===== config.mk =====
export PLATFORM = asap7
export DESIGN_NAME = button_event_arbiter
export DESIGN_NICKNAME = d
export VERILOG_FILES = /design/src/rtl/button_event_arbiter.sv
export SDC_FILE = /design/constraint.sdc
export NUM_CORES = 1
export LEC_CHECK = 0
export BUFFER_PORTS_ARGS = -buffer_cell BUFx3_ASAP7_75t_R
export CORE_ASPECT_RATIO = 0.9
export CORE_MARGIN = 1.5
export CORE_UTILIZATION = 45
export CORNER = WC
export DETAILED_ROUTE_END_ITERATION = 6
export PLACE_DENSITY = 0.7
export REMOVE_ABC_BUFFERS = 1
export SETUP_SLACK_MARGIN = 10.0
export SYNTH_ARGS = -nofsm -noshare
export SYNTH_HDL_FRONTEND = slang
export SYNTH_SLANG_ARGS = --single-unit

===== constraint.sdc =====
# times in ps, capacitances in fF
create_clock -name clock -period 470 [get_ports clock]
set_input_delay 70.5 -clock clock [delete_from_list [all_inputs] [get_ports clock]]
set_output_delay 70.5 -clock clock [all_outputs]
set_load 1 [all_outputs]

===== src/rtl/button_event_arbiter.sv =====
// Multi-button press-event scheduler: edge-detects debounced buttons, queues one press per
// button and serves them round-robin through a single valid/ready event slot.
module button_event_arbiter #(
  parameter int N             = 4,
  parameter int IDW           = 2,
  parameter bit PRESSED_LEVEL = 1'b0
) (
  input  logic           clock,
  input  logic           reset,
  input  logic [N-1:0]   pb_debounced,
  output logic           evt_valid,
  input  logic           evt_ready,
  output logic [IDW-1:0] evt_id,
  output logic [N-1:0]   pending,
  output logic [7:0]     drop_count,
  input  logic           clr_drops
);

  localparam logic [N-1:0]   PRESSED_VEC = {N{PRESSED_LEVEL}};
  localparam logic [N-1:0]   LSB_ONLY    = {{(N-1){1'b0}}, 1'b1};
  localparam logic [IDW-1:0] RR_RESET    = IDW'(N - 1);

  logic [N-1:0]   delay_q;
  logic [N-1:0]   pending_q, pending_d;
  logic           valid_q, valid_d;
  logic [IDW-1:0] id_q, id_d;
  logic [IDW-1:0] rr_last_q, rr_last_d;
  logic [7:0]     drop_q, drop_d;

  logic [N-1:0]   press;
  logic           slot_free;
  logic           found;
  logic [IDW-1:0] winner;
  logic [N-1:0]   load_mask;
  logic           drop_hit;

  // A press is a transition into the pressed level; releases are ignored.
  assign press     = ~(pb_debounced ^ PRESSED_VEC) & (delay_q ^ PRESSED_VEC);
  assign slot_free = !valid_q || evt_ready;

  // Round-robin search starting just after the last winner; registered pending only.
  always_comb begin
    int          idx;
    logic [N-1:0] rotated;
    // NOTE: every variable gets a default before any conditional write, so no latch is inferred.
    found     = 1'b0;
    winner    = '0;
    load_mask = '0;
    idx       = 0;
    rotated   = '0;
    for (int k = 1; k <= N; k++) begin
      idx = int'(rr_last_q) + k;
      if (idx >= N) idx = idx - N;
      rotated = pending_q >> idx;
      if (!found && rotated[0]) begin
        found     = 1'b1;
        winner    = IDW'(idx);
        load_mask = LSB_ONLY << idx;
      end
    end
  end

  always_comb begin
    logic load;
    load      = slot_free && found;
    pending_d = (pending_q & ~(load ? load_mask : '0)) | press;
    drop_hit  = |(press & pending_q & ~(load ? load_mask : '0));

    valid_d   = slot_free ? found : valid_q;
    id_d      = load ? winner : id_q;
    rr_last_d = load ? winner : rr_last_q;

    if (clr_drops)                       drop_d = '0;
    else if (drop_hit && drop_q != 8'hFF) drop_d = drop_q + 8'd1;
    else                                  drop_d = drop_q;
  end

  // NOTE: sequential state uses non-blocking assignments so every flop samples pre-edge values.
  always_ff @(posedge clock) begin
    if (reset) begin
      // NOTE: the edge detector is loaded, not cleared, so a button held through reset is not a press.
      delay_q   <= pb_debounced;
      pending_q <= '0;
      valid_q   <= 1'b0;
      id_q      <= '0;
      rr_last_q <= RR_RESET;
      drop_q    <= '0;
    end else begin
      delay_q   <= pb_debounced;
      pending_q <= pending_d;
      valid_q   <= valid_d;
      id_q      <= id_d;
      rr_last_q <= rr_last_d;
      drop_q    <= drop_d;
    end
  end

  assign evt_valid  = valid_q;
  assign evt_id     = id_q;
  assign pending    = pending_q;
  assign drop_count = drop_q;

endmodule

* Yosys cells after proc, flatten, opt, wreduce, memory -nomap -nowiden *
Cells that the tools add are included.

cells by class
  muxes and demuxes = 17
  $add $sub $neg = 9
  bitwise gates (word level) = 7
  magnitude comparators = 4
  shifts and indexed selects = 8
  reduce and logical (&&, ||, !) cells = 12
  equality and inequality tests = 1

operators by type and width
  cell                                                                   count
  32-bit 2-to-1 mux                                                      4
  1-bit by 32-bit left shift with 4-bit output, first input constant     4
  4-bit by 32-bit >> shifter with 1-bit output                           4
  4-bit 2-to-1 mux                                                       5
  4-bit AND                                                              4
  3-bit by 3-bit subtractor with 4-bit output, second input constant     3
  3-bit >= comparator, second input constant                             3
  8-bit by 1-bit adder with 8-bit output, second input constant          1
  2-bit 2-to-1 mux                                                       4
  8-bit inequality test, second input constant                           1
  4-bit inverter                                                         2
  2-bit by 2-bit adder with 3-bit output, second input constant          2
  1-bit logical AND                                                      5
  4-bit by 3-bit subtractor with 5-bit output, second input constant     1
  2-bit by 3-bit adder with 4-bit output, second input constant          1
  4-bit by 3-bit >= comparator with 1-bit output, second input constant  1
  1-bit zero test                                                        4
  1-bit 2-to-1 mux                                                       4
  4-bit bitwise OR                                                       1
  4-bit OR reduction                                                     1
  2-bit by 1-bit adder with 3-bit output, second input constant          1
  2-bit OR reduction                                                     1
  1-bit logical OR                                                       1

storage, ports and cells
  register bits after elaboration = 21
  output and inout bits = 15

* Logic depth before layout (Yosys ltp) *
Gate-level depths: netlist of the first run.

  depth after elaboration = 20
  mapped depth = 10

* Worst setup path after synthesis of the first run *
Ideal clock, no wire load.

  path kind = flip-flop to flip-flop
  start = register rr_last_q[0]
  end = register drop_q[5] (netlist: drop_count[5])
  cell stages (with the launch flop) = 10
  arrival = 463.8 ps
  setup time = 8.4 ps
  required time = 461.6 ps
  slack = -2.2 ps
  buffers on the path = 2
  clock period less this slack = 472.2 ps
  path through = DFFHQNx1 > NOR2x1 > OR2x2 > OA211x2 > OR4x1 > AND4x2 > BUFx6f > BUFx12f > OR4x1 > AND3x2

between the ends
  word-level cells in the longest chain between the ends = 20
  elaborated cells between the ends (all ways) = 44
  those cells by class = add/sub: 8; order compare: 4; shift: 8; mux: 13; bitwise: 2; reduce/logical: 9

RTL lines
  element                                                                                    RTL line  RTL
  start: declaration                                                                         27        logic [IDW-1:0] rr_last_q, rr_last_d;
  start signal: assignment                                                                   93        rr_last_q <= rr_last_d;
  2-bit by 1-bit adder with 3-bit output                                                     52        idx = int'(rr_last_q) + k;
  3-bit by 3-bit subtractor with 4-bit output / 3-bit >= comparator (equally long branches)  53        if (idx >= N) idx = idx - N;
  32-bit 2-to-1 mux                                                                          53
  4-bit by 32-bit >> shifter with 1-bit output                                               54        rotated = pending_q >> idx;
  1-bit 2-to-1 mux                                                                           55        if (!found && rotated[0]) begin
  1-bit zero test                                                                            55
  1-bit logical AND                                                                          55
  1-bit 2-to-1 mux                                                                           55
  [4 not listed]                                                                             -
  1-bit logical AND                                                                          55
  1-bit 2-to-1 mux                                                                           55
  1-bit logical AND                                                                          65        load = slot_free && found;
  4-bit 2-to-1 mux *                                                                         67        drop_hit = |(press & pending_q & ~(load ? load_mask : '0));
  4-bit inverter *                                                                           67
  4-bit AND *                                                                                67
  4-bit OR reduction *                                                                       67
  1-bit logical AND *                                                                        74        else if (drop_hit && drop_q != 8'hFF) drop_d = drop_q + 8'd1;
  end signal: assignment                                                                     94        drop_q <= drop_d;
  end: declaration                                                                           28        logic [7:0] drop_q, drop_d;

Mark *: on every way between the ends. The rest lies on a longest branch, timed or not.
A chain may end at the register's enable or synchronous reset.

* Worst setup path in the final report of the first run *
Ends and elaborated chain as after synthesis.

==> impl_metrics.prom, run 1 <==
# TYPE chip_impl_metric gauge
chip_impl_metric{name="number_of_warnings_reported_in_the_yosys_synthesis_log",unit=""} 1
chip_impl_metric{name="m4_length",unit="µm"} 25
chip_impl_info{name="hold_path_class",value="in -> reg"} 1
chip_impl_metric{name="maxCapViolations",unit=""} 0
chip_impl_metric{name="number_of_global_route_vias_before_repair",unit=""} 1206
chip_impl_metric{name="drt_first_pass_iters",unit=""} 2
chip_impl_metric{name="async_reset_ff_share",unit="%"} 0
chip_impl_metric{name="synth.ff_latch_count",unit=""} 21
chip_impl_metric{name="grt_util_all_layers",unit="%"} 4.63
chip_impl_metric{name="die_y",unit="µm"} 8.96
chip_impl_metric{name="nNetsFinal",unit=""} 184
chip_impl_metric{name="route.detailed.vias_per_inst",unit=""} 6.07
chip_impl_metric{name="layout-area-overhead-vs-synth",unit="%"} 21.3
chip_impl_metric{name="finalHoldViolCount",unit=""} 0
chip_impl_metric{name="final_max_slew_viol_count",unit=""} 0
chip_impl_metric{name="pin_count",unit=""} 23
chip_impl_metric{name="initial_utilization",unit="%"} 47.5
chip_impl_metric{name="grt_first_pass_wirelength",unit="µm"} 522
chip_impl_info{name="crit_type",value="reg -> reg"} 1
chip_impl_info{name="grt_setup_unrepaired",value="yes"} 1
chip_impl_metric{name="insertion_delay",unit="ps"} 69
chip_impl_metric{name="cts_buffers",unit=""} 3
chip_impl_metric{name="slew-limit-headroom",unit="%"} 65.7
chip_impl_metric{name="floorplan.rows",unit=""} 21
chip_impl_info{name="hold_path.startpoint",value="reset"} 1
chip_impl_metric{name="place_hpwl",unit="µm"} 254
chip_impl_metric{name="die_area",unit="µm²"} 86.2
chip_impl_metric{name="synth_sequential_area_ratio",unit="%"} 34.5
chip_impl_metric{name="drtIter0Drc",unit=""} 23
chip_impl_metric{name="antenna_cells",unit=""} 0
chip_impl_metric{name="fraction_of_final_layout_cells_sized_beyond_drive_strength_1",unit="%"} 45.7
chip_impl_metric{name="stdcell_count",unit=""} 217
chip_impl_metric{name="vdd_ir_drop_max",unit="µV"} 1360
chip_impl_metric{name="setup_violations",unit=""} 0
chip_impl_metric{name="drc",unit=""} 0
chip_impl_info{name="synth_ff_type",value="DFFHQNx1_ASAP7_75t_R"} 1
chip_impl_metric{name="m3_length",unit="µm"} 143
chip_impl_metric{name="leakagePower",unit="nW"} 291
chip_impl_metric{name="worst-path-max-fanout",unit=""} 6
chip_impl_metric{name="maximum_clock_skew_at_final_layout",unit="ps"} 6.28
chip_impl_info{name="setup.worst_path.start",value="rr_last_q[0]"} 1
chip_impl_metric{name="grt_start_max_net_pins",unit=""} 12
chip_impl_metric{name="timing.critical_path.arrival",unit="ps"} 506
chip_impl_metric{name="gate_count_after_technology_mapping",unit=""} 138
chip_impl_metric{name="m2Wirelength",unit="µm"} 144
chip_impl_metric{name="worstPathRequired",unit="ps"} 518
chip_impl_info{name="outcome",value="finished clean"} 1
chip_impl_metric{name="globalRoute.totalOverflow",unit=""} 0
chip_impl_metric{name="timing.final.crit_share",unit="%"} 97.4
chip_impl_metric{name="detailroute.via_count",unit=""} 1318
chip_impl_metric{name="synth.avg_cell_area",unit="µm²"} 0.129
chip_impl_metric{name="port_buffers",unit=""} 22
chip_impl_metric{name="drt-wirelength-per-cell",unit="µm"} 1.48
chip_impl_info{name="synth_top_cells_by_area",value="DFFHQNx1_ASAP7_75t_R (35%), OAI21x1_ASAP7_75t_R (6.6%), NOR2x1_ASAP7_75t_R (5.4%)"} 1
chip_impl_info{name="critical_path.reg2reg.startpoint",value="rr_last_q[0]"} 1
chip_impl_metric{name="htree_levels",unit=""} 1
chip_impl_info{name="start_kind",value="register"} 1
chip_impl_metric{name="detail_route.wirelength",unit="µm"} 321
chip_impl_info{name="cts_tree",value="built"} 1
chip_impl_metric{name="fmax",unit="GHz"} 2.18
chip_impl_metric{name="yosys.area.top_type_share",unit="%"} 34.5
chip_impl_metric{name="final.fill_count",unit=""} 206
chip_impl_metric{name="cts.sink_count",unit=""} 21
chip_impl_metric{name="p_per_area",unit="nW/µm²"} 4340
chip_impl_metric{name="post-route-cell-area",unit="µm²"} 21.5
chip_impl_metric{name="syn-cell-area",unit="µm²"} 17.7
chip_impl_info{name="root_buffer",value="BUFx2_ASAP7_75t_R"} 1
chip_impl_metric{name="final_period_minus_worst_setup_slack",unit="ps"} 458
chip_impl_metric{name="placedInstanceArea",unit="µm²"} 20.1
chip_impl_info{name="end_kind",value="register"} 1
chip_impl_metric{name="place_inst",unit=""} 201
chip_impl_metric{name="synth.distinct_cells",unit=""} 32
chip_impl_metric{name="core",unit="µm²"} 37.4
chip_impl_metric{name="gpl.final_weighted_congestion",unit=""} 0.496
chip_impl_metric{name="clock_buffer_depth",unit=""} 2
chip_impl_metric{name="die_w",unit="µm"} 9.62
chip_impl_metric{name="clkSlewWorstSetupHoldPaths",unit="ps"} 53
chip_impl_metric{name="postRouteAntennaNets",unit=""} 0
chip_impl_metric{name="worst-slew-pin-transition",unit="ps"} 110
chip_impl_info{name="synth_top_cell_by_area",value="DFFHQNx1_ASAP7_75t_R"} 1
[final timing paths]
kind	cells after the start	slack, ps	endpoint
worst min register to register	2	100	pending[2]
worst min-delay path	2	18	evt_valid
worst max register to register	8	12	drop_count[5]
worst max-delay path	8	12	drop_count[5]
[synthesized netlist by cell type, types with 2 or more instances]
| master | n |
|---|---|
| AND3x1_ASAP7_75t_R | 5 |
| OR4x1_ASAP7_75t_R | 3 |
| NOR3x1_ASAP7_75t_R | 2 |
| INVx1_ASAP7_75t_R | 16 |
| OR3x1_ASAP7_75t_R | 6 |
| NAND2x1_ASAP7_75t_R | 2 |
| DFFHQNx1_ASAP7_75t_R | 21 |
| INVx2_ASAP7_75t_R | 2 |
| BUFx6f_ASAP7_75t_R | 4 |
| OR5x1_ASAP7_75t_R | 2 |
| BUFx3_ASAP7_75t_R | 2 |
| OA21x2_ASAP7_75t_R | 8 |
| BUFx2_ASAP7_75t_R | 5 |
| NOR2x1_ASAP7_75t_R | 11 |
| OA211x2_ASAP7_75t_R | 8 |
| BUFx12f_ASAP7_75t_R | 2 |
| OAI21x1_ASAP7_75t_R | 10 |
| OR2x2_ASAP7_75t_R | 5 |
| AOI21x1_ASAP7_75t_R | 2 |
| AO21x1_ASAP7_75t_R | 10 |
[logic make-up after synthesis]
kind of cell           after synthesis  share of synthesized area [%]
AND/OR/NAND/NOR                     42                           22.9
AO/OA/AOI/OAI                       42                           26.2
buffers and inverters               33                           16.4
flip-flops                          21                           34.5
[final cells by class]
class                   instances  area [µm²]  share of cell area (%)
well taps                      42        1.22                    5.69
multi-input cells              84        8.72                    40.5
repair buffers                 47        4.02                    18.7
flip-flops and latches         21        6.12                    28.5
clock buffers                   4       0.292                    1.36
inverters                      19        1.14                    5.28
[cell usage in the layout, fill, tap and decap left out, drive strengths merged]
cell type / netlist / routed
BUF: 14 / 51
DFFHQN: 21 / 21
INV: 18 / 18
NOR2: 11 / 11
AO21: 10 / 10
OAI21: 10 / 10
OA21: 8 / 8
OA211: 8 / 8
OR3: 6 / 6
AND3: 6 / 6
OR2: 5 / 5
OR4: 4 / 4
AOI21: 2 / 2
NAND2: 2 / 2
OR5: 2 / 2
NOR3: 2 / 2
AND4: 2 / 2
AND2: 2 / 2
CKINVDC: 1 / 1
AO22: 1 / 1
AOI221: 1 / 1
OAI22: 1 / 1
AO221: 1 / 1
[metrics by stage]
step	util (%)	setup slack [ps]	total power, mW	TNS [ps]	hold WS (ps)
floorplan	-	-16.8	0.0654	-32.9	54.5
global placement	53.9	5.68	0.0728	0	79.3
detailed placement	53.9	-4.01	0.0730	-4.01	79.7
CTS	56.7	10.5	0.0920	0	19.8
global route	57.6	-1.64	0.0958	-3.52	16.9
finish	57.6	12.0	0.0933	0	18.1
[worst max-delay path: stages, from the launching register on]
cell and delay (ps):
DFFHQNx1_ASAP7_75t_R 117, NOR2x1_ASAP7_75t_R 34, OR2x2_ASAP7_75t_R 41, OA211x2_ASAP7_75t_R 53, OR4x1_ASAP7_75t_R 55, AND4x2_ASAP7_75t_R 43, BUFx3_ASAP7_75t_R 34, OAI21x1_ASAP7_75t_R 17
AND3x2_ASAP7_75t_R 43
[registers in the layout (all words and copies together), names as in the netlist]
| name | flops |
|---|---|
| drop_count | 8 |
| delay_q | 4 |
| pending | 4 |
| evt_id | 2 |
| rr_last_q | 2 |
| evt_valid | 1 |
[per-layer routing]
metal / GRT usage [%] / part of all wire, % / vias to the layer above
M3: 8.88 / 45 / 71
M6: 0 / 0 / 0
M7: 0 / 0 / -
M2: 10.7 / 45 / 692
M4: 1.99 / 7.8 / 13
M1: - / - / 542
M5: 1.01 / 2.8 / 0
[power by group]
part / total [mW] / internal, mW / switching, mW
registers: 0.0466 / 0.0443 / 0.00228
logic: 0.0280 / 0.0149 / 0.0130
clock network: 0.0187 / 0.00676 / 0.0119
[timing repair]
item                       CTS  global route
setup endpoints to repair    7             8
gates cloned                 0             1
setup buffers                5             2
pin swaps                    1            11
hold endpoints to repair     4             0
resized for setup            0             4
hold buffers                 4             0
Power figures use the tool's default switching activity.
==> run 2, diff against run 1 <==
--- a/config.mk
+++ b/config.mk
@@ -6,7 +6,7 @@
 export NUM_CORES = 1
 export LEC_CHECK = 0
 export BUFFER_PORTS_ARGS = -buffer_cell BUFx3_ASAP7_75t_R
-export CORE_ASPECT_RATIO = 0.9
+export CORE_ASPECT_RATIO = 1.75
 export CORE_MARGIN = 1.5
 export CORE_UTILIZATION = 45
 export CORNER = WC
==> run 2 against run 1 <==
Cell count rose by 7.4%. Critical path type unchanged. Fmax is 0.32% lower. Via count fell by 0.30%. Wire length up 6.5%. Clock power about the same. Sequential power up 1%. Highest routed layer unchanged. Sequential cell count stayed put. Register-to-register slack about the same. Global-route usage rose by 0.37 points. Non-clock buffer count decreased by 2. Worst setup slack got worse by 1.5 ps. Worst hold slack gained 2.1 ps.
==> impl_metrics.prom, run 2 (synthesis results as in run 1) <==
# TYPE chip_impl_metric gauge
chip_impl_info{name="outcome",value="finished clean"} 1
chip_impl_metric{name="layout-area-overhead-vs-synth",unit="%"} 23.3
chip_impl_metric{name="drc",unit=""} 0
chip_impl_info{name="mostFrequentLayoutCells",value="BUFx3_ASAP7_75t_R (24), BUFx2_ASAP7_75t_R (22), DFFHQNx1_ASAP7_75t_R (21)"} 1
chip_impl_metric{name="multiInputGateArea",unit="µm²"} 8.72
chip_impl_metric{name="timing.final.crit_share",unit="%"} 97.8
chip_impl_metric{name="dpl_worst_slack",unit="ps"} 10.0
chip_impl_metric{name="largest_register_ffs",unit=""} 8
chip_impl_info{name="worstPathCellList",value="NOR2x1, OR2x2, OA211x2, OR4x1, AND4x2, BUFx3, OR4x1, AND3x2"} 1
chip_impl_metric{name="nNetsFinal",unit=""} 182
chip_impl_metric{name="cts.sink_count",unit=""} 21
chip_impl_metric{name="layout.core_utilization",unit="%"} 57.5
chip_impl_metric{name="leakagePower",unit="nW"} 287
chip_impl_metric{name="antenna_cells",unit=""} 0
chip_impl_metric{name="worst-path-max-fanout",unit=""} 6
chip_impl_info{name="slowest_stage",value="DFFHQNx1_ASAP7_75t_R"} 1
chip_impl_metric{name="number_of_global_route_vias_before_repair",unit=""} 1289
chip_impl_metric{name="place_hpwl",unit="µm"} 285
chip_impl_metric{name="ff_latch_area",unit="µm²"} 6.12
chip_impl_info{name="root_buffer",value="BUFx2_ASAP7_75t_R"} 1
chip_impl_metric{name="core",unit="µm²"} 38.1
chip_impl_metric{name="initial_utilization",unit="%"} 46.6
chip_impl_metric{name="drtIter0Drc",unit=""} 46
chip_impl_metric{name="clkSlewWorstSetupHoldPaths",unit="ps"} 52
chip_impl_metric{name="finalWorstSetupSlack",unit="ps"} 10.5
chip_impl_metric{name="finalHoldViolCount",unit=""} 0
chip_impl_metric{name="timing.critical_path.arrival",unit="ps"} 530
chip_impl_metric{name="setup_violations",unit=""} 0
chip_impl_metric{name="grt_start_max_net_pins",unit=""} 12
chip_impl_metric{name="fraction_of_final_layout_cells_sized_beyond_drive_strength_1",unit="%"} 45.1
chip_impl_metric{name="globalRoute.totalOverflow",unit=""} 0
chip_impl_metric{name="drt_first_pass_iters",unit=""} 2
chip_impl_metric{name="htree_levels",unit=""} 1
chip_impl_info{name="cts_tree",value="built"} 1
chip_impl_metric{name="worst-slew-pin-transition",unit="ps"} 113
chip_impl_info{name="crit_path_frequent_cell",value="OR4x1_ASAP7_75t_R"} 1
chip_impl_metric{name="worstPathRequired",unit="ps"} 540
chip_impl_metric{name="fin_hold_ws",unit="ps"} 20.2
chip_impl_metric{name="final_period_minus_worst_setup_slack",unit="ps"} 459
chip_impl_info{name="hold_path_class",value="in -> reg"} 1
chip_impl_metric{name="insertion_delay",unit="ps"} 68
chip_impl_info{name="start_kind",value="register"} 1
chip_impl_info{name="grt_setup_unrepaired",value="yes"} 1
chip_impl_metric{name="m2Wirelength",unit="µm"} 114
chip_impl_info{name="layout_commonest_cell",value="BUFx3_ASAP7_75t_R"} 1
chip_impl_metric{name="grt_first_pass_wirelength",unit="µm"} 563
chip_impl_metric{name="maxCapViolations",unit=""} 0
chip_impl_metric{name="vdd_ir_drop_max",unit="µV"} 1620
chip_impl_info{name="end_kind",value="register"} 1
chip_impl_metric{name="fmax",unit="GHz"} 2.18
chip_impl_metric{name="p_per_area",unit="nW/µm²"} 4240
chip_impl_metric{name="cts_buffers",unit=""} 3
chip_impl_metric{name="die_area",unit="µm²"} 87.6
chip_impl_metric{name="drt-wirelength-per-cell",unit="µm"} 1.47
chip_impl_metric{name="worst_path_largest_cell_delay",unit="ps"} 118
chip_impl_metric{name="die_w",unit="µm"} 7.75
chip_impl_metric{name="floorplan.rows",unit=""} 30
chip_impl_info{name="highest_metal_layer_with_signal_wires",value="M5"} 1
chip_impl_metric{name="m4_length",unit="µm"} 23
chip_impl_metric{name="detailroute.via_count",unit=""} 1314
chip_impl_metric{name="grt_util_all_layers",unit="%"} 5.00
chip_impl_metric{name="final_max_slew_viol_count",unit=""} 0
chip_impl_metric{name="clock_buffer_depth",unit=""} 2
chip_impl_metric{name="route.detailed.vias_per_inst",unit=""} 5.64
chip_impl_metric{name="pin_count",unit=""} 23
chip_impl_metric{name="die_y",unit="µm"} 11.3
chip_impl_metric{name="postRouteAntennaNets",unit=""} 0
chip_impl_metric{name="detail_route.wirelength",unit="µm"} 342
chip_impl_metric{name="final.fill_count",unit=""} 221
chip_impl_metric{name="m3_length",unit="µm"} 195
chip_impl_info{name="crit_type",value="reg -> reg"} 1
chip_impl_metric{name="gpl.final_weighted_congestion",unit=""} 0.540
chip_impl_metric{name="slew-limit-headroom",unit="%"} 64.8
chip_impl_metric{name="maximum_clock_skew_at_final_layout",unit="ps"} 6.28
chip_impl_metric{name="port_buffers",unit=""} 22
## run 2: cell count changes in the layout (fill, tap and decap cells not counted), sizes merged
| cell | delta |
|---|---|
| BUF | -2 |
## run 2: path summary, 6_finish.rpt
path | startpoint | end | slack (ps) | cells after the start
worst min-delay path | reset | evt_valid | 20 | 2
worst max register to register | rr_last_q[1] | drop_count[5] | 11 | 8
worst min register to register | delay_q[2] | pending[2] | 101 | 2
worst max-delay path | rr_last_q[1] | drop_count[5] | 11 | 8
## run 2: metal layers
layer / global-route usage (%) / vias to the layer above
M4: 1.72 / 11
M3: 11.8 / 61
M7: 0 / -
M2: 8.77 / 704
M1: - / 538
M5: 1.57 / 0
M6: 0 / 0
## run 2: where the power goes
group | switching [mW] | internal, mW
clock network | 0.0119 | 0.00676
registers | 0.00274 | 0.0443
logic | 0.0125 | 0.0143
total | 0.0271 | 0.0654
## run 2: area by class of cell
cell class                      instances  area share, %
Clock buffer                            4           1.33
Inverter                               19           5.20
Multi-Input combinational cell         84           39.9
Sequential cell                        21           28.0
Tap cell                               60           8.00
Timing Repair Buffer                   45           17.6
## run 2: repair_timing
item,CTS,global route
pin swaps,6,0
cloned,1,0
endpoints found under the setup margin,6,8
gates resized for setup,1,0
hold endpoints to repair,4,0
setup buffers,0,1
hold buffers,4,0
## run 2: critical path, delay by kind of cell, from the launching register on
| kind | cells | cell delay, ps |
|---|---|---|
| DFF | 1 | 118 |
| and+or+nand+nor | 6 | 258 |
| AOI/OAI and AO/OA | 1 | 53 |
| buffers and inverters | 1 | 33 |
## run 2: stage by stage
step / power, mW / instances / TNS, ps / instance area, µm²
2_1_floorplan: 0.0654 / 124 / -32.9 / 16.0
3_3_place_gp: 0.0745 / 223 / 0 / 21.1
3_5_place_dp: 0.0749 / 223 / 0 / 21.1
4_1_cts: 0.0931 / 232 / 0 / 21.8
5_1_grt: 0.0958 / 233 / -2.51 / 21.9
6_report: 0.0928 / 233 / 0 / 21.9
==> run 3, diff against run 2 <==
--- a/config.mk
+++ b/config.mk
@@ -12,7 +12,6 @@
 export CORNER = WC
 export DETAILED_ROUTE_END_ITERATION = 6
 export PLACE_DENSITY = 0.7
-export REMOVE_ABC_BUFFERS = 1
 export SETUP_SLACK_MARGIN = 10.0
 export SYNTH_ARGS = -nofsm -noshare
 export SYNTH_HDL_FRONTEND = slang
==> constraint.sdc (replaced) <==
# times in ps, capacitances in fF
create_clock -name clock -period 390 [get_ports clock]
set_input_delay 58.5 -clock clock [delete_from_list [all_inputs] [get_ports clock]]
set_output_delay 58.5 -clock clock [all_outputs]
set_load 1 [all_outputs]
==> run 3 against run 2 <==
The run now ends with setup timing unresolved. Count of clock-buffer cells in the layout unchanged. Combinational power is 41% higher. Sequential cell count unchanged. Global-route usage rose by 0.33 points. Cell count increased by 9.0%. Fmax increased by 1.5%. Largest cell class unchanged. Largest power group unchanged.
==> impl_metrics.prom, run 3 (synthesis results as in run 1) <==
# TYPE chip_impl_metric gauge
chip_impl_info{name="outcome",value="finished, violations left"} 1
chip_impl_info{name="failing_checks",value="setup timing"} 1
chip_impl_metric{name="maximum_clock_skew_at_final_layout",unit="ps"} 9.34
chip_impl_metric{name="number_of_global_route_vias_before_repair",unit=""} 1465
chip_impl_metric{name="worst_path_largest_cell_delay",unit="ps"} 121
chip_impl_metric{name="maxCapViolations",unit=""} 0
chip_impl_metric{name="insertion_delay",unit="ps"} 73
chip_impl_metric{name="p_per_area",unit="nW/µm²"} 5270
chip_impl_metric{name="detailroute.via_count",unit=""} 1380
chip_impl_metric{name="grt_start_max_net_pins",unit=""} 13
chip_impl_info{name="rr_endpoint",value="drop_count[6]"} 1
chip_impl_info{name="root_buffer",value="BUFx2_ASAP7_75t_R"} 1
chip_impl_info{name="worstPathCellList",value="NOR2x1, OR2x2, OA211x2, OR4x1, AND4x2, BUFx6f, OAI21x1, AND3x1"} 1
chip_impl_metric{name="clock_buffer_depth",unit=""} 2
chip_impl_info{name="critical_path.reg2reg.startpoint",value="rr_last_q[0]"} 1
chip_impl_metric{name="cts_buffers",unit=""} 3
chip_impl_metric{name="antenna_cells",unit=""} 0
chip_impl_metric{name="gpl.final_weighted_congestion",unit=""} 0.538
chip_impl_info{name="layout_commonest_cell",value="BUFx2_ASAP7_75t_R"} 1
chip_impl_metric{name="port_buffers",unit=""} 22
chip_impl_metric{name="cts.sink_count",unit=""} 21
chip_impl_metric{name="globalRoute.totalOverflow",unit=""} 0
chip_impl_metric{name="die_area",unit="µm²"} 87.6
chip_impl_metric{name="grt_util_all_layers",unit="%"} 5.33
chip_impl_info{name="kind_of_cell_with_the_highest_combined_delay_on_the_critical_path",value="simple AND/OR/NAND/NOR gates"} 1
chip_impl_info{name="mostFrequentLayoutCells",value="BUFx2_ASAP7_75t_R (37), BUFx3_ASAP7_75t_R (28), DFFHQNx1_ASAP7_75t_R (21)"} 1
chip_impl_metric{name="mappedNetlistNets",unit=""} 146
chip_impl_metric{name="die_y",unit="µm"} 11.3
chip_impl_metric{name="final_max_slew_viol_count",unit=""} 0
chip_impl_metric{name="drc",unit=""} 0
chip_impl_metric{name="fmax",unit="GHz"} 2.21
chip_impl_metric{name="timing.final.crit_share",unit="%"} 116
chip_impl_info{name="cts_tree",value="built"} 1
chip_impl_metric{name="clkSlewWorstSetupHoldPaths",unit="ps"} 62
chip_impl_info{name="slowest_stage",value="DFFHQNx1_ASAP7_75t_R"} 1
chip_impl_metric{name="die_w",unit="µm"} 7.75
chip_impl_metric{name="vdd_ir_drop_max",unit="µV"} 3060
chip_impl_metric{name="setup_violations",unit=""} 8
chip_impl_info{name="crit_type",value="reg -> reg"} 1
chip_impl_metric{name="worstPathBufferInverterCount",unit=""} 1
chip_impl_metric{name="fin_hold_ws",unit="ps"} 3.71
chip_impl_metric{name="pin_count",unit=""} 23
chip_impl_metric{name="route.detailed.vias_per_inst",unit=""} 5.43
chip_impl_metric{name="final_period_minus_worst_setup_slack",unit="ps"} 453
chip_impl_metric{name="regToRegSetupSlack",unit="ps"} -63
chip_impl_metric{name="drtIter0Drc",unit=""} 17
chip_impl_metric{name="worst-path-max-fanout",unit=""} 6
chip_impl_metric{name="largest_register_ffs",unit=""} 8
chip_impl_metric{name="htree_levels",unit=""} 1
chip_impl_metric{name="finalWorstSetupSlack",unit="ps"} -62.5
chip_impl_metric{name="layout-area-overhead-vs-synth",unit="%"} 33.4
chip_impl_metric{name="fraction_of_final_layout_cells_sized_beyond_drive_strength_1",unit="%"} 51.0
chip_impl_metric{name="nNetsFinal",unit=""} 203
chip_impl_metric{name="slew-limit-headroom",unit="%"} 72.8
chip_impl_metric{name="detail_route.wirelength",unit="µm"} 362
chip_impl_metric{name="postRouteAntennaNets",unit=""} 0
chip_impl_metric{name="drt_first_pass_iters",unit=""} 2
chip_impl_info{name="hold_path_class",value="in -> reg"} 1
chip_impl_metric{name="reg2regPathDepth",unit=""} 8
chip_impl_metric{name="worstPathRequired",unit="ps"} 439
chip_impl_metric{name="drt-wirelength-per-cell",unit="µm"} 1.43
chip_impl_metric{name="finalHoldViolCount",unit=""} 0
chip_impl_metric{name="leakagePower",unit="nW"} 322
chip_impl_info{name="crit_path_end",value="drop_count[6]"} 1
chip_impl_info{name="setup.worst_path.start",value="rr_last_q[0]"} 1
chip_impl_metric{name="cp.depth",unit=""} 8
chip_impl_info{name="start_kind",value="register"} 1
chip_impl_metric{name="place_hpwl",unit="µm"} 299
chip_impl_metric{name="timing.critical_path.arrival",unit="ps"} 502
chip_impl_metric{name="grt_first_pass_wirelength",unit="µm"} 604
chip_impl_metric{name="floorplan.rows",unit=""} 30
chip_impl_metric{name="final.fill_count",unit=""} 238
chip_impl_metric{name="dpl_worst_slack",unit="ps"} -64.3
chip_impl_info{name="grt_setup_unrepaired",value="yes"} 1
chip_impl_metric{name="core",unit="µm²"} 38.1
chip_impl_metric{name="initial_utilization",unit="%"} 46.6
chip_impl_info{name="end_kind",value="register"} 1
chip_impl_metric{name="worst-slew-pin-transition",unit="ps"} 87.1
[run 3: cell count changes in the layout (fill, tap and decap cells not counted)]
cell	change
BUFx2_ASAP7_75t_R	+15
BUFx6f_ASAP7_75t_R	+1
BUFx3_ASAP7_75t_R	+4
BUFx10_ASAP7_75t_R	+1
[run 3: layer usage]
| layer | part of all wire [%] | routed length, µm | vias to the layer above | track usage, % |
|---|---|---|---|---|
| M1 | - | - | 580 | - |
| M2 | 32 | 117 | 731 | 8.76 |
| M3 | 57 | 206 | 54 | 13.1 |
| M4 | 5.8 | 21 | 15 | 1.53 |
| M5 | 4.7 | 17 | 0 | 1.95 |
| M6 | 0 | 0 | 0 | 0 |
| M7 | 0 | 0 | - | 0 |
[run 3: worst min path at each step]
stage	start	end	slack [ps]	depth (start not counted)
global route	pb_debounced[1]	delay_q[1]	2	2
CTS	pb_debounced[1]	delay_q[1]	5	2
finish	pb_debounced[1]	delay_q[1]	4	2
detailed placement	pb_debounced[3]	delay_q[3]	68	1
global placement	pb_debounced[3]	delay_q[3]	67	1
floorplan	pb_debounced[0]	delay_q[0]	42	0
[run 3: worst register-to-register path: stages (launching register included)]
cell	delay, ps
DFFHQNx1_ASAP7_75t_R	121
NOR2x1_ASAP7_75t_R	34
OR2x2_ASAP7_75t_R	41
OA211x2_ASAP7_75t_R	52
OR4x1_ASAP7_75t_R	55
AND4x2_ASAP7_75t_R	38
BUFx6f_ASAP7_75t_R	34
OAI21x1_ASAP7_75t_R	18
AND3x1_ASAP7_75t_R	37
[run 3: where the power goes]
part	total, mW	switching [mW]	internal [mW]	leakage (nW)
sequential	0.0560	0.00252	0.0534	58.8
clock	0.0305	0.0159	0.0146	7.07
combinational	0.0382	0.0170	0.0210	256
total	0.125	0.0354	0.0890	322
[run 3: cell type report]
type / count / area, µm² / area share, %
Sequential cell: 21 / 6.12 / 25.9
Timing Repair Buffer: 66 / 5.51 / 23.3
Clock buffer: 4 / 0.423 / 1.79
Tap cell: 60 / 1.75 / 7.39
Multi-Input combinational cell: 84 / 8.72 / 36.8
Inverter: 19 / 1.14 / 4.81
[run 3: timing repair]
action	4_1_cts	5_1_grt
gates cloned	1	0
endpoints found under the setup margin	13	12
setup buffers	2	0
gates resized for setup	3	2
pin swaps	5	7
hold endpoints to repair	5	0
hold buffers	5	0
[run 3: metrics by stage]
step | instance area, µm² | utilization (%) | power, mW | cells | setup TNS [ps]
3_3_place_gp | 22.5 | 59.2 | 0.0933 | 242 | -412
3_5_place_dp | 22.5 | 59.2 | 0.0938 | 242 | -493
2_1_floorplan | 17.8 | - | 0.0846 | 138 | -551
5_1_grt | 23.7 | 62.2 | 0.128 | 254 | -575
6_report | 23.7 | 62.2 | 0.125 | 254 | -463
4_1_cts | 23.6 | 62.1 | 0.125 | 254 | -466
